--- src/rtl/mc_controller.sv ---
// Multi-cycle FSM controller for the MIPS datapath.
// Drives all datapath enables and mux selects from its state and the IR fields.
module mc_controller #(
  parameter int MEM_TIMEOUT = 16
) (
  input  logic       clk,
  input  logic       reset,
  input  logic [5:0] op,
  input  logic [5:0] func,
  input  logic       zero,
  input  logic       mem_ready,
  output logic       PCWrite,
  output logic       IRWrite,
  output logic       RegWrite,
  output logic       MemRead,
  output logic       MemWrite,
  output logic [2:0] NPCOp,
  output logic [2:0] ALUOp,
  output logic [1:0] EXTOp,
  output logic       ALUSrc,
  output logic [1:0] RegDst,
  output logic [1:0] MemtoReg,
  output logic [3:0] state,
  output logic       instr_done,
  output logic       mem_err
);

  localparam int CW = (MEM_TIMEOUT > 1) ? $clog2(MEM_TIMEOUT) : 1;
  localparam logic [CW-1:0] LAST = CW'(MEM_TIMEOUT - 1);

  typedef enum logic [3:0] {
    FETCH  = 4'd0,
    DECODE = 4'd1,
    EXE    = 4'd2,
    ALUWB  = 4'd3,
    MA     = 4'd4,
    MR     = 4'd5,
    MWB    = 4'd6,
    MW     = 4'd7,
    BR     = 4'd8,
    JUMP   = 4'd9
  } state_t;

  state_t cur, nxt;
  logic [CW-1:0] cnt;

  logic is_r, addu, subu, jr, ori, lui;
  logic lw, sw, beq, j, jal;
  logic alu_cls, mem_cls, jmp_cls;
  logic in_mem, timeout;

  assign is_r = (op == 6'h00);
  assign addu = is_r && (func == 6'h21);
  assign subu = is_r && (func == 6'h23);
  assign jr   = is_r && (func == 6'h08);
  assign ori  = (op == 6'h0d);
  assign lui  = (op == 6'h0f);
  assign lw   = (op == 6'h23);
  assign sw   = (op == 6'h2b);
  assign beq  = (op == 6'h04);
  assign j    = (op == 6'h02);
  assign jal  = (op == 6'h03);

  assign alu_cls = addu | subu | ori | lui;
  assign mem_cls = lw | sw;
  assign jmp_cls = j | jal | jr;

  assign in_mem  = (cur == MR) || (cur == MW);
  assign timeout = in_mem && !mem_ready && (cnt == LAST);

  assign state = cur;

  always_ff @(posedge clk) begin
    if (!reset) begin
      cur     <= FETCH;
      cnt     <= '0;
      mem_err <= 1'b0;
    end else begin
      cur <= nxt;
      if (timeout) begin
        cnt     <= '0;
        mem_err <= 1'b1;
      end else if (in_mem && !mem_ready) begin
        cnt <= cnt + 1'b1;
      end else begin
        cnt <= '0;
      end
    end
  end

  always_comb begin
    nxt        = cur;
    PCWrite    = 1'b0;
    IRWrite    = 1'b0;
    RegWrite   = 1'b0;
    MemRead    = 1'b0;
    MemWrite   = 1'b0;
    NPCOp      = 3'b000;
    ALUOp      = 3'b000;
    EXTOp      = 2'b00;
    ALUSrc     = 1'b0;
    RegDst     = 2'b00;
    MemtoReg   = 2'b00;
    instr_done = 1'b0;
    unique case (cur)
      FETCH: begin
        IRWrite = 1'b1;
        PCWrite = 1'b1;
        nxt     = DECODE;
      end
      DECODE: begin
        unique case (1'b1)
          alu_cls: nxt = EXE;
          mem_cls: nxt = MA;
          beq:     nxt = BR;
          jmp_cls: nxt = JUMP;
          default: begin
            nxt        = FETCH;
            instr_done = 1'b1;
          end
        endcase
      end
      EXE: begin
        nxt = ALUWB;
        unique case (1'b1)
          subu: ALUOp = 3'b001;
          ori: begin
            ALUOp  = 3'b010;
            ALUSrc = 1'b1;
          end
          lui: begin
            EXTOp  = 2'b10;
            ALUSrc = 1'b1;
          end
          default: ALUOp = 3'b000;
        endcase
      end
      ALUWB: begin
        RegWrite   = 1'b1;
        RegDst     = is_r ? 2'b01 : 2'b00;
        instr_done = 1'b1;
        nxt        = FETCH;
      end
      MA, MR, MW: begin
        ALUSrc = 1'b1;
        EXTOp  = 2'b01;
        if (cur == MA) begin
          nxt = lw ? MR : MW;
        end else if (cur == MR) begin
          MemRead = 1'b1;
          if (mem_ready) nxt = MWB;
          else if (timeout) nxt = FETCH;
        end else begin
          MemWrite = 1'b1;
          if (mem_ready) begin
            nxt        = FETCH;
            instr_done = 1'b1;
          end else if (timeout) begin
            nxt = FETCH;
          end
        end
      end
      MWB: begin
        RegWrite   = 1'b1;
        MemtoReg   = 2'b01;
        instr_done = 1'b1;
        nxt        = FETCH;
      end
      BR: begin
        ALUOp      = 3'b001;
        EXTOp      = 2'b01;
        NPCOp      = 3'b001;
        PCWrite    = zero;
        instr_done = 1'b1;
        nxt        = FETCH;
      end
      JUMP: begin
        PCWrite    = 1'b1;
        NPCOp      = jr ? 3'b011 : 3'b010;
        instr_done = 1'b1;
        nxt        = FETCH;
        if (jal) begin
          RegWrite = 1'b1;
          RegDst   = 2'b10;
          MemtoReg = 2'b10;
        end
      end
      default: nxt = FETCH;
    endcase
    // Enables are held off for the whole reset cycle, whatever the state.
    if (!reset) begin
      PCWrite    = 1'b0;
      IRWrite    = 1'b0;
      RegWrite   = 1'b0;
      MemRead    = 1'b0;
      MemWrite   = 1'b0;
      instr_done = 1'b0;
    end
  end

endmodule
--- config.mk ---
export PLATFORM = asap7
export DESIGN_NAME = mc_controller
export DESIGN_NICKNAME = d
export VERILOG_FILES = /design/src/rtl/mc_controller.sv
export SDC_FILE = /design/constraint.sdc
export NUM_CORES = 1
export LEC_CHECK = 0
export ABC_CLOCK_PERIOD_IN_PS = 190
export BUFFER_PORTS_ARGS = -buffer_cell BUFx3_ASAP7_75t_R
export CORE_ASPECT_RATIO = 1.4
export CORE_MARGIN = 3
export CORE_UTILIZATION = 43
export CORNER = BC
export CTS_CLUSTER_DIAMETER = 5
export DETAILED_ROUTE_END_ITERATION = 10
export HOLD_SLACK_MARGIN = 3.0
export MAX_ROUTING_LAYER = M5
export PLACE_DENSITY = 0.82
export SLEW_MARGIN = 20
export SYNTH_ARGS = -nofsm -noshare
export SYNTH_HDL_FRONTEND = slang
export SYNTH_SLANG_ARGS = --single-unit
--- constraint.sdc ---
# times in ps, capacitances in fF
create_clock -name clk -period 190 [get_ports clk]
set_input_delay 38 -clock clk [delete_from_list [all_inputs] [get_ports clk]]
set_output_delay 38 -clock clk [all_outputs]
set_load 3 [all_outputs]
# --- After elaboration in Yosys (flattened, before gate mapping) ---
# Cells that the tools add are included.
word_totals:
  ff_bits: 9
  inputBits: 16
  output_inout_bits: 24
  word_cells: 90
classes:
  add_sub_neg: 1
  n_eq_ne: 20
  muxes: 41
  n_bitwise: 8
  n_reduce_logical: 17
op_table:
  columns: ["cell", "n"]
  rows:
  - ["$pmux W4 S4", 2]
  - ["$eq A6 B6 Y1 const B", 4]
  - ["$pmux W2 S2", 6]
  - ["$mux W1", 21]
  - ["$mux W4", 5]
  - ["$eq A6 B4 Y1 const B", 3]
  - ["$eq A4 B3 Y1 const B", 4]
  - ["$eq A4 B4 Y1 const B", 3]
  - ["$eq A6 B2 Y1 const B", 2]
  - ["$reduce_or A4 Y1", 3]
  - ["$eq A4 B2 Y1 const B", 2]
  - ["$eq A6 B3 Y1 const B", 1]
  - ["$logic_not A6 Y1", 1]
  - ["$mux W2", 3]
  - ["$or A1 B1 Y1", 6]
  - ["$pmux W1 S2", 3]
  - ["$reduce_or A2 Y1", 3]
  - ["$reduce_or A3 Y1", 2]
  - ["$logic_and A1 B1 Y1", 5]
  - ["$add A4 B1 Y4 const B", 1]
  - ["$eq A4 B1 Y1 const B", 1]
  - ["$logic_not A4 Y1", 1]
  - ["$pmux W1 S3", 1]
  - ["$not A1 Y1", 2]
  - ["2 further kinds", 2]

# --- Logic depth before layout (Yosys ltp) ---
# Gate-level depths: netlist of run 1.
depth:
  depth_word: 9
  ltp_mapped: 6

# --- Least setup slack after synthesis of run 1 ---
# No wires, ideal clock.
synth_timing:
  path_type: "input-to-output"
  start: "in op[2]"
  end: "out instr_done"
  t_arrival_ps: 158.2
  slack_ps: -6.2
  path_stages: 5
  cell_sequence: "BUFx6f > OR4x1 > OR5x1 > AND3x1 > AO32x1"
synth_via:
  elab_chain_len: 9
synth_rtl:
  columns: ["item", "line_no", "rtl"]
  rows:
  - ["from (decl)", "8", "input logic [5:0] op,"]
  - ["$logic_not A6 Y1", "52", "assign is_r = (op == 6'h00);"]
  - ["$logic_and A1 B1 Y1 (on tied branches)", "53, 54", null]
  - ["$or A1 B1 Y1 (3 in a row)", "64", "assign alu_cls = addu | subu | ori | lui;"]
  - ["$reduce_or A4 Y1 (no line) (*)", null, null]
  - ["$mux W1 (*)", "112", "unique case (1'b1)"]
  - ["$pmux W1 S3 (*)", "105", "unique case (cur)"]
  - ["$mux W1 (*)", "191", "if (!reset) begin"]
  - ["to (decl)", "24", "output logic instr_done,"]
# Every way passes the cells marked *; elsewhere a longest branch is shown, timed or not.

# --- Worst setup path in the final report of run 1 ---
layout_timing:
  start: "reg cur[3] (netlist: state[3])"
  end: "out instr_done"
layout_via:
  elab_chain_len: 5
layout_rtl:
  columns: ["item", "line_no", "rtl"]
  rows:
  - ["from (decl)", "44", "state_t cur, nxt;"]
  - ["from (signal assigned)", "79", "cur <= nxt;"]
  - ["$eq A4 B3 Y1", "105, 149", null]
  - ["$mux W1", "149", "end else if (cur == MR) begin"]
  - ["$mux W1", "147", "if (cur == MA) begin"]
  - ["$pmux W1 S3 (*)", "105", null]
  - ["$mux W1 (*)", "191", null]
# Marked as above.

==> summary.txt, run 1 <==
Power and ir drop
  • Comb power frac: about 36%
  • Leak: between 15 and 20 nW
  • Switching power: 0.00005922 W
  • Clk pwr share: 26.9%
  • Max VDD drop: 5.985 mV
  • Int Pwr: approximately 0.00014 W
  • Total power draw: roughly 0.00020 W
  • Sw frac: about 29%
  • Seq pwr share: between 30% and 40%
  • PD cells: about 10000 mW/mm^2

Timing
  • Count of pins over their slew limit: 0
  • # setup viols final: 12
  • Unrepaired setup endpoints after global routing: true
  • Shortest period the worst path allows: approximately 210 ps
  • Clk_skew: approximately 1.6 ps
  • Max_slew headroom: between 80% and 90%
  • Max frequency: roughly 4.7 GHz
  • Hold Vio Cnt, Final: 0
  • Least-Margin Pin Slew: ~36 ps
  • Final WS setup: -24.39 ps
  • TNS Setup: -185.7 ps
  • Final period utilization: 112.8%

Die
  • Die Y: approximately 12 um
  • Core Rows: 22
  • Die ar.: 127.1 sq um
  • Core Area: between 20 and 30 sq um
  • Starting density of the core: a little under half
  • Die Span X: 10.42 um
  • # IOs: 40

Logic synthesis
  • Post-synth cell types: 28
  • Gate Count Post-Synth: around 110
  • Seq cells post-synth: 9
  • Register area share after synthesis: between 20% and 30%
  • Synthesis warning total: 1
  • Synthesized cell area: 11.78 sq um
  • Syn_area_per_cell: 0.1052 sq um

Worst setup path
  • Crit-path max FO: 7
  • Data required time of the worst path: 152 ps
  • Worst EP arrival: roughly 180 ps
  • Worst setup SP type: flop
  • Critical path class: reg2out
  • CP Capture Type: output pin

CTS
  • Clk root buf: BUFx2
  • Clock Pin Slew Worst Setup and Hold Paths: roughly 14 ps
  • Max Root-Sink Buffers: 2
  • Skew-Pair Late Insertion Delay: 29 ps
  • H-tree depth: 1
  • Total CTS buffers: 3
  • TritonCTS clock tree: built
  • Clock Sinks: 9

Global routing
  • First-pass GRT wire length: between 600 and 700 um
  • Largest net degree at the start of global routing: 11
  • GRT Resource Usage Total: approximately 5.3%
  • Total grt overflow: 0
  • Vias in the first global route: approximately 1300

Run status
  • Failing checks: negative setup slack
  • Status: complete, but fails checks

Routing
  • ANT nets after route: 0
  • # DRC: 0
  • DRT iter0 DRCs: 10
  • Drt pass-1 iters: 4
  • Vias/cell: a little under 6
  • Via count: 1305
  • Drt wl/cell: between 1.5 and 2 um
  • WL final: 435 um

Job
  • Max_cap viols: 0

Finish
  • Nets@finish: 197
  • # diodes: 0
  • Fraction of layout cells with a size suffix above 1: about three fifths
  • Area grow syn2layout: 70.17%

Placement
  • Port-buffer cells: 37
  • DPL Wire Length: 352.4 um
  • Placer congestion estimate: about 0.57

Hold path
  • Min-Delay Path Class: in2reg
-- cell usage in the layout, fill, tap and decap left out, drive strengths merged --
cell,count
AO33,1
NOR2,6
OR3,3
OR5,3
NAND2,2
AO32,3
TIELO,2
OA211,2
AND4,3
OA21,8
XNOR2,1
OR2,2
AND3,16
OR4,4
BUF,73
AOI21,1
AND5,1
INV,15
XOR2,1
DFFHQN,9
AND2,13
AO21,10
OAI21,1
-- cells in the mapped netlist --
| library cell | n | area (sq um) |
|---|---|---|
| TIELOx1 | 1 | 0.04374 |
| OR2x2 | 2 | 0.1750 |
| INVx1 | 12 | 0.5249 |
| OR5x1 | 3 | 0.3499 |
| NAND2x1 | 2 | 0.1750 |
| NOR2x1 | 6 | 0.5249 |
| AO32x1 | 3 | 0.3499 |
| BUFx3 | 2 | 0.1750 |
| AO21x1 | 9 | 0.7873 |
| XNOR2x2 | 1 | 0.1604 |
| AO21x2 | 1 | 0.1021 |
| OR4x1 | 4 | 0.4082 |
| OA211x2 | 2 | 0.2333 |
| OR3x1 | 3 | 0.2624 |
| AND3x1 | 16 | 1.400 |
| XOR2x2 | 1 | 0.1604 |
| OA21x2 | 8 | 0.8165 |
| AND4x1 | 3 | 0.3062 |
| BUFx2 | 3 | 0.2187 |
| AOI21x1 | 1 | 0.1166 |
| BUFx6f | 1 | 0.1458 |
| AND5x1 | 1 | 0.1166 |
| AO33x2 | 1 | 0.1458 |
| INVx2 | 2 | 0.1166 |
| OAI21x1 | 1 | 0.1166 |
| INVx4 | 1 | 0.08748 |
| AND2x2 | 13 | 1.137 |
| DFFHQNx1 | 9 | 2.624 |
-- routing by layer --
layer	vias to the layer above	track usage [%]	share of wire (%)	routed length [um]
M1	529	-	-	-
M2	645	6.102	29	125
M3	101	9.897	53	231
M4	30	1.434	9.0	39
M5	0	1.915	8.7	38
M6	0	-	0	0
M7	-	-	0	0
-- repair_timing --
action,in CTS,in global routing
hold buffers,0,0
endpoints found under the hold margin,0,0
setup buffers,6,5
pin swaps,1,2
endpoints found under the setup margin,15,16
gates resized for setup,20,4
-- logic make-up after synthesis --
| family | share of synthesized area, % |
|---|---|
| AND/OR/NAND/NOR | 41.21 |
| AO/OA/AOI/OAI | 22.65 |
| buffers and inverters | 10.77 |
| flip-flops | 22.28 |
| XOR/XNOR | 2.723 |
| other | 0.3713 |
-- power by group through the flow --
stage	clock network [W]	registers (W)	logic, W
after floorplan	0	0.0000759	0.0000331
after global placement	0	0.0000772	0.0000595
after detailed placement	0	0.0000773	0.0000602
after CTS	0.0000540	0.0000752	0.0000684
after global routing	0.0000571	0.0000751	0.0000764
final	0.0000548	0.0000750	0.0000741
-- worst paths after layout --
check / from / endpoint / slack [ps] / cells past startpoint
setup / recovery: state[3]$_SDFF_PN0_ / instr_done / -24 / 5
hold / removal: reset / mem_err$_SDFFE_PN0P_ / 25 / 2
setup reg to reg: state[1]$_SDFF_PN0_ / state[1]$_SDFF_PN0_ / 27 / 5
hold reg to reg: cnt[3]$_SDFF_PP0_ / cnt[3]$_SDFF_PP0_ / 46 / 2
-- registers in the layout, indices dropped and copies added, names as in the netlist --
name / count
cnt: 4
state: 4
mem_err: 1
-- through the flow --
stage | instances | setup slack, ps | instance area [sq um] | utilization (%) | hold WS, ps
3_3_place_gp | 211 | -20.47 | 18.01 | 69.30 | 45.38
4_1_cts | 221 | -23.84 | 19.64 | 75.59 | 25.22
2_1_floorplan | 113 | -2.505 | 11.84 | - | 38.23
6_report | 224 | -24.39 | 20.05 | 77.16 | 24.92
3_5_place_dp | 211 | -22.95 | 18.01 | 69.30 | 46.50
5_1_grt | 224 | -29.73 | 20.05 | 77.16 | 24.64
-- critical path: stages (launching register included) --
cell and delay [ps]:
DFFHQNx1 44, AND2x2 26, AND4x1 26, OA21x2 17, AO32x1 18, BUFx3 15
-- layout make-up --
| class | instances | area, sq um |
|---|---|---|
| Clock buffer | 4 | 0.2916 |
| Fill cell | 124 | 5.934 |
| Inverter | 15 | 0.7727 |
| Multi-Input combinational cell | 81 | 8.048 |
| Sequential cell | 9 | 2.654 |
| Tap cell | 44 | 1.283 |
| Tie cell | 2 | 0.08748 |
| Timing Repair Buffer | 69 | 6.911 |
No activity file was read; power rests on OpenSTA's default activity.
==> run 2: changes to the inputs <==
- CORE_MARGIN: 3 -> 2
==> summary.txt, run 2 (synthesis results as in run 1) <==
Finish
  • Area grow syn2layout: 68.93%
  • Fill count: around 120
  • Area of the multi-input gates: approximately 8.1 sq um
  • Fraction of layout cells with a size suffix above 1: around three fifths
  • Seq. cell area: about 2.7 sq um
  • Commonest non-fill, non-tap cell in the layout: BUFx3
  • Nets@finish: 196
  • Post-route insts no fill: around 220
  • # diodes: 0
  • Most frequent cells in the layout: BUFx3 (54), AND3x1 (15), BUFx6f (13)

CTS
  • Total CTS buffers: 3
  • Skew-Pair Late Insertion Delay: between 20 and 30 ps
  • TritonCTS clock tree: built
  • Max Root-Sink Buffers: 2
  • Clock Sinks: 9
  • H-tree depth: 1
  • Clk root buf: BUFx2
  • Post-CTS Hold Fix Bufs: 0
  • Clock Pin Slew Worst Setup and Hold Paths: approximately 14 ps

Worst setup path
  • Critical path class: reg2out
  • CP Capture Type: output pin
  • Data required time of the worst path: between 150 and 200 ps
  • Worst EP arrival: approximately 180 ps
  • Worst setup SP type: flop
  • Crit-path max FO: 5

Global routing
  • Largest net degree at the start of global routing: 9
  • M3 Use GR: between 10% and 20%
  • Total grt overflow: 0
  • Vias in the first global route: 1289
  • Global-route track usage on M4: 3.039%
  • Global Route M2 Usage: around 8.6%
  • First-pass GRT wire length: 577 um
  • GRT busiest layer: M3
  • GRT Resource Usage Total: around 6.9%

Routing
  • Drt wl/cell: roughly 1.7 um
  • DRT iter0 DRCs: 11
  • WL final: between 300 and 400 um
  • Via count: around 1300
  • ANT nets after route: 0
  • Drt pass-1 iters: 3
  • # DRC: 0
  • Vias/cell: approximately 5.9

Die
  • Die ar.: roughly 86 sq um
  • Die Y: roughly 10 um
  • Core Area: between 20 and 30 sq um
  • Starting density of the core: a little under half
  • Core Rows: 22
  • # IOs: 40
  • Die Span X: between 8 and 9 um

Timing
  • Shortest period the worst path allows: between 200 and 250 ps
  • Max_slew headroom: between 80% and 90%
  • Final period utilization: 114.3%
  • Unrepaired setup endpoints after global routing: true
  • Final WS setup: -27.10 ps
  • Clk_skew: 2.103 ps
  • Max frequency: around 4.6 GHz
  • # setup viols final: 15
  • Count of pins over their slew limit: 0
  • Hold Vio Cnt, Final: 0
  • Least-Margin Pin Slew: ~35 ps

Run status
  • Status: complete, but fails checks
  • Failing checks: negative setup slack

Power and ir drop
  • Leak: around 16 nW
  • PD cells: 9741 mW/mm^2
  • Max VDD drop: around 6.5 mV

Placement
  • Pre-CTS setup slack: -16.89 ps
  • Port-buffer cells: 37
  • Placer congestion estimate: a little under 0.6
  • DPL Wire Length: ~300 um
  • Placed cells: around 210

Hold path
  • Min-Delay Path Class: in2reg

Job
  • Max_cap viols: 0
==> run 2: routing by layer <==
metal / share of wire [%] / routed length [um] / vias up
M7: 0 / 0 / -
M6: 0 / 0 / 0
M5: 3.5 / 13 / 0
M4: 12 / 44 / 21
M3: 53 / 196 / 94
M2: 32 / 120 / 668
M1: - / - / 527
==> run 2: worst paths after layout <==
path	startpoint	to	slack, ps	cells after the start
worst max-delay path	state[3]$_SDFF_PN0_	instr_done	-27	6
worst min register to register	cnt[3]$_SDFF_PP0_	cnt[3]$_SDFF_PP0_	46	2
worst max register to register	state[1]$_SDFF_PN0_	state[1]$_SDFF_PN0_	27	5
worst min-delay path	reset	mem_err$_SDFFE_PN0P_	26	2
==> run 2: power breakdown <==
group,internal (W),switching (W)
clock,0.0000278,0.0000247
sequential,0.0000730,0.00000199
combinational,0.0000382,0.0000282
total,0.000139,0.0000548
==> run 2: stage by stage <==
step	instance area, sq um	util [%]	TNS [ps]	total power [W]	hold slack [ps]
6_report	19.90	77.56	-190.3	0.0001939	25.73
5_1_grt	19.90	77.56	-250.1	0.0001995	24.20
4_1_cts	19.81	77.22	-174.2	0.0001938	24.73
3_5_place_dp	18.18	70.85	-68.01	0.0001379	46.03
3_3_place_gp	18.18	70.85	-63.19	0.0001375	45.20
2_1_floorplan	11.84	-	-2.505	0.0001089	38.23
==> run 2: cell type report <==
type                            count  area share (%)
Multi-Input combinational cell     81           40.59
Inverter                           15           3.810
Clock buffer                        4           1.465
Tap cell                           44           6.447
Tie cell                            2          0.4396
Timing Repair Buffer               68           33.85
Sequential cell                     9           13.41
==> run 2: critical path, stage by stage (launching register included) <==
cell      delay (ps)
DFFHQNx2          49
INVx2             10
AND2x2            17
AO21x1            16
AO32x1            22
AO32x1            22
BUFx3             15
==> run 2: timing repair <==
| item | CTS | global route |
|---|---|---|
| endpoints found under the setup margin | 15 | 15 |
| pin swaps | 8 | 1 |
| setup buffers | 6 | 1 |
| gates resized for setup | 25 | 0 |
==> run 3: changes to the inputs <==
--- a/config.mk
+++ b/config.mk
@@ -18,2 +18,3 @@
 export PLACE_DENSITY = 0.82
+export SETUP_SLACK_MARGIN = 2.0
 export SLEW_MARGIN = 20
==> constraint.sdc (replaced) <==
# times in ps, capacitances in fF
create_clock -name clk -period 190 [get_ports clk]
set_input_delay 19 -clock clk [delete_from_list [all_inputs] [get_ports clk]]
set_output_delay 19 -clock clk [all_outputs]
set_load 3 [all_outputs]
==> summary.txt, run 3 (synthesis results as in run 1) <==
Run status
  • Status: complete, but fails checks
  • Failing checks: negative setup slack

CTS
  • Clock Sinks: 9
  • TritonCTS clock tree: built
  • Max Root-Sink Buffers: 2
  • Post-CTS Hold Fix Bufs: 0
  • Clock Pin Slew Worst Setup and Hold Paths: 13 ps
  • Skew-Pair Late Insertion Delay: roughly 29 ps
  • Clk root buf: BUFx2
  • H-tree depth: 1
  • Total CTS buffers: 3

Routing
  • WL final: approximately 340 um
  • DRT iter0 DRCs: 28
  • # DRC: 0
  • Vias/cell: 5.837
  • Drt wl/cell: roughly 1.7 um
  • Drt pass-1 iters: 4
  • ANT nets after route: 0
  • Via count: around 1200

Finish
  • Area grow syn2layout: 50.61%
  • Design Area, Final: between 15 and 20 sq um
  • Nets@finish: about 180
  • Fraction of layout cells with a size suffix above 1: between 50% and 60%
  • Fill count: roughly 150
  • Most frequent cells in the layout: BUFx3 (44), AND3x1 (14), INVx1 (11), AND2x2 (11), AO21x1 (9)
  • # diodes: 0
  • Commonest non-fill, non-tap cell in the layout: BUFx3

Timing
  • Count of pins over their slew limit: 0
  • Max_slew headroom: a little under 90%
  • Least-Margin Pin Slew: approximately 36 ps
  • Clk_skew: ~1.6 ps
  • Final period utilization: 103.5%
  • Final WS setup: -6.723 ps
  • Shortest period the worst path allows: a little under 200 ps
  • Unrepaired setup endpoints after global routing: true
  • Max frequency: 5.083 GHz
  • # setup viols final: 3
  • Hold Vio Cnt, Final: 0

Die
  • Starting density of the core: between 40% and 50%
  • Die Span X: 8.423 um
  • Core Area: 25.66 sq um
  • # IOs: 40
  • Die Y: 10.19 um
  • Die ar.: roughly 86 sq um
  • Core Rows: 22

Global routing
  • GRT Resource Usage Total: between 6 and 7%
  • First-pass GRT wire length: roughly 530 um
  • Vias in the first global route: around 1100
  • Total grt overflow: 0
  • Largest net degree at the start of global routing: 11

Hold path
  • Worst hold endpoint: mem_err$_SDFFE_PN0P_
  • Min-delay src: reset
  • Min-Delay Path Class: in2reg
  • Hold depth: 2

Worst setup path
  • Delay of the slowest critical-path stage: approximately 38 ps
  • Worst EP arrival: 178 ps
  • CP Launch Point: state[1]$_SDFF_PN0_
  • Most used cell, CP: AO32x1
  • Worst setup SP type: flop
  • Critical path class: reg2out
  • Data required time of the worst path: 171 ps
  • Reg-to-Reg Start: state[0]$_SDFF_PN0_
  • Crit-path max FO: 10
  • Worst path cell trace: BUFx6f -> AND2x2 -> AO21x1 -> AO32x1 -> AO32x1 -> BUFx3
  • Reg2reg end: state[1]$_SDFF_PN0_
  • Crit-path slowest cell: DFFHQNx1
  • Worst R2R Setup Slack: between 15 and 20 ps
  • Worst Reg-to-Reg Cells: 7
  • CP Capture Type: output pin

Placement
  • DPL Wire Length: around 280 um
  • Port-buffer cells: 37
  • Placer congestion estimate: 0.6297
  • Dpl cell area: roughly 16 sq um

Power and ir drop
  • Max VDD drop: between 4 and 5 mV
  • Leak: approximately 13 nW
  • PD cells: approximately 11000 mW/mm^2
  • Total power draw: roughly 0.00019 W

Job
  • Max_cap viols: 0
## run 3: changes by cell type in the layout (fill, tap and decap cells not counted)
cell    before  now
BUFx3       54   44
AND3x1      15   14
NOR2x1       6    5
NOR2x2       0    1
INVx3        0    1
AND3x4       1    2
INVx2        4    2
BUFx6f      13    3
INVx1       10   11
## run 3: worst max path at each step
stage | end | slack (ps) | cells after the start
after global routing | instr_done | -12 | 6
after detailed placement | instr_done | 11 | 6
after global placement | instr_done | 12 | 6
after floorplan | RegWrite | 16 | 5
final | instr_done | -7 | 6
after CTS | instr_done | -8 | 6
## run 3: per-stage QoR
step	hold slack [ps]	utilization, %	setup WS [ps]	instances	setup TNS (ps)
after global placement	37.45	62.95	12.46	192	0
after global routing	3.823	69.15	-11.94	203	-27.92
final	5.187	69.15	-6.723	203	-14.26
after detailed placement	37.17	62.95	10.79	192	0
after CTS	4.920	67.50	-7.953	201	-13.69
after floorplan	19.23	-	15.57	113	0
## run 3: area by class of cell
class	count	area [sq um]	share of cell area, %
clock buffer	4	0.2916	1.643
sequential	9	2.668	15.04
multi-input combinational	81	8.252	46.51
inverter	15	0.7582	4.273
timing repair buffer	48	4.403	24.82
tap	44	1.283	7.231
tie	2	0.08748	0.4930
## run 3: metal layers
metal	GRT usage [%]	wire length, um	up-vias
M7	-	0	-
M4	4.167	52	24
M6	-	0	0
M1	-	-	487
M5	2.341	21	0
M2	8.097	100	597
M3	9.688	167	77
## run 3: report_power, final
| group | total, W | switching [W] | internal [W] | leakage [nW] |
|---|---|---|---|---|
| Combinational | 0.0000577 | 0.0000266 | 0.0000312 | 11.5 |
| Clock | 0.0000534 | 0.0000256 | 0.0000278 | 0.174 |
| Sequential | 0.0000752 | 0.00000219 | 0.0000730 | 1.61 |
| Total | 0.000186 | 0.0000543 | 0.000132 | 13.3 |
## run 3: worst max-delay path: cells and delay by family, from the launching register on
kind,cells,cell delay [ps]
buf+inv,2,35
simple gates,1,16
flops,1,38
compound gates,3,57
## run 3: timing repair
item | CTS | global route
setup buffers | 5 | 2
pin swaps | 1 | 0
gates cloned | 0 | 0
setup endpoints to repair | 5 | 8
resized for setup | 10 | 7
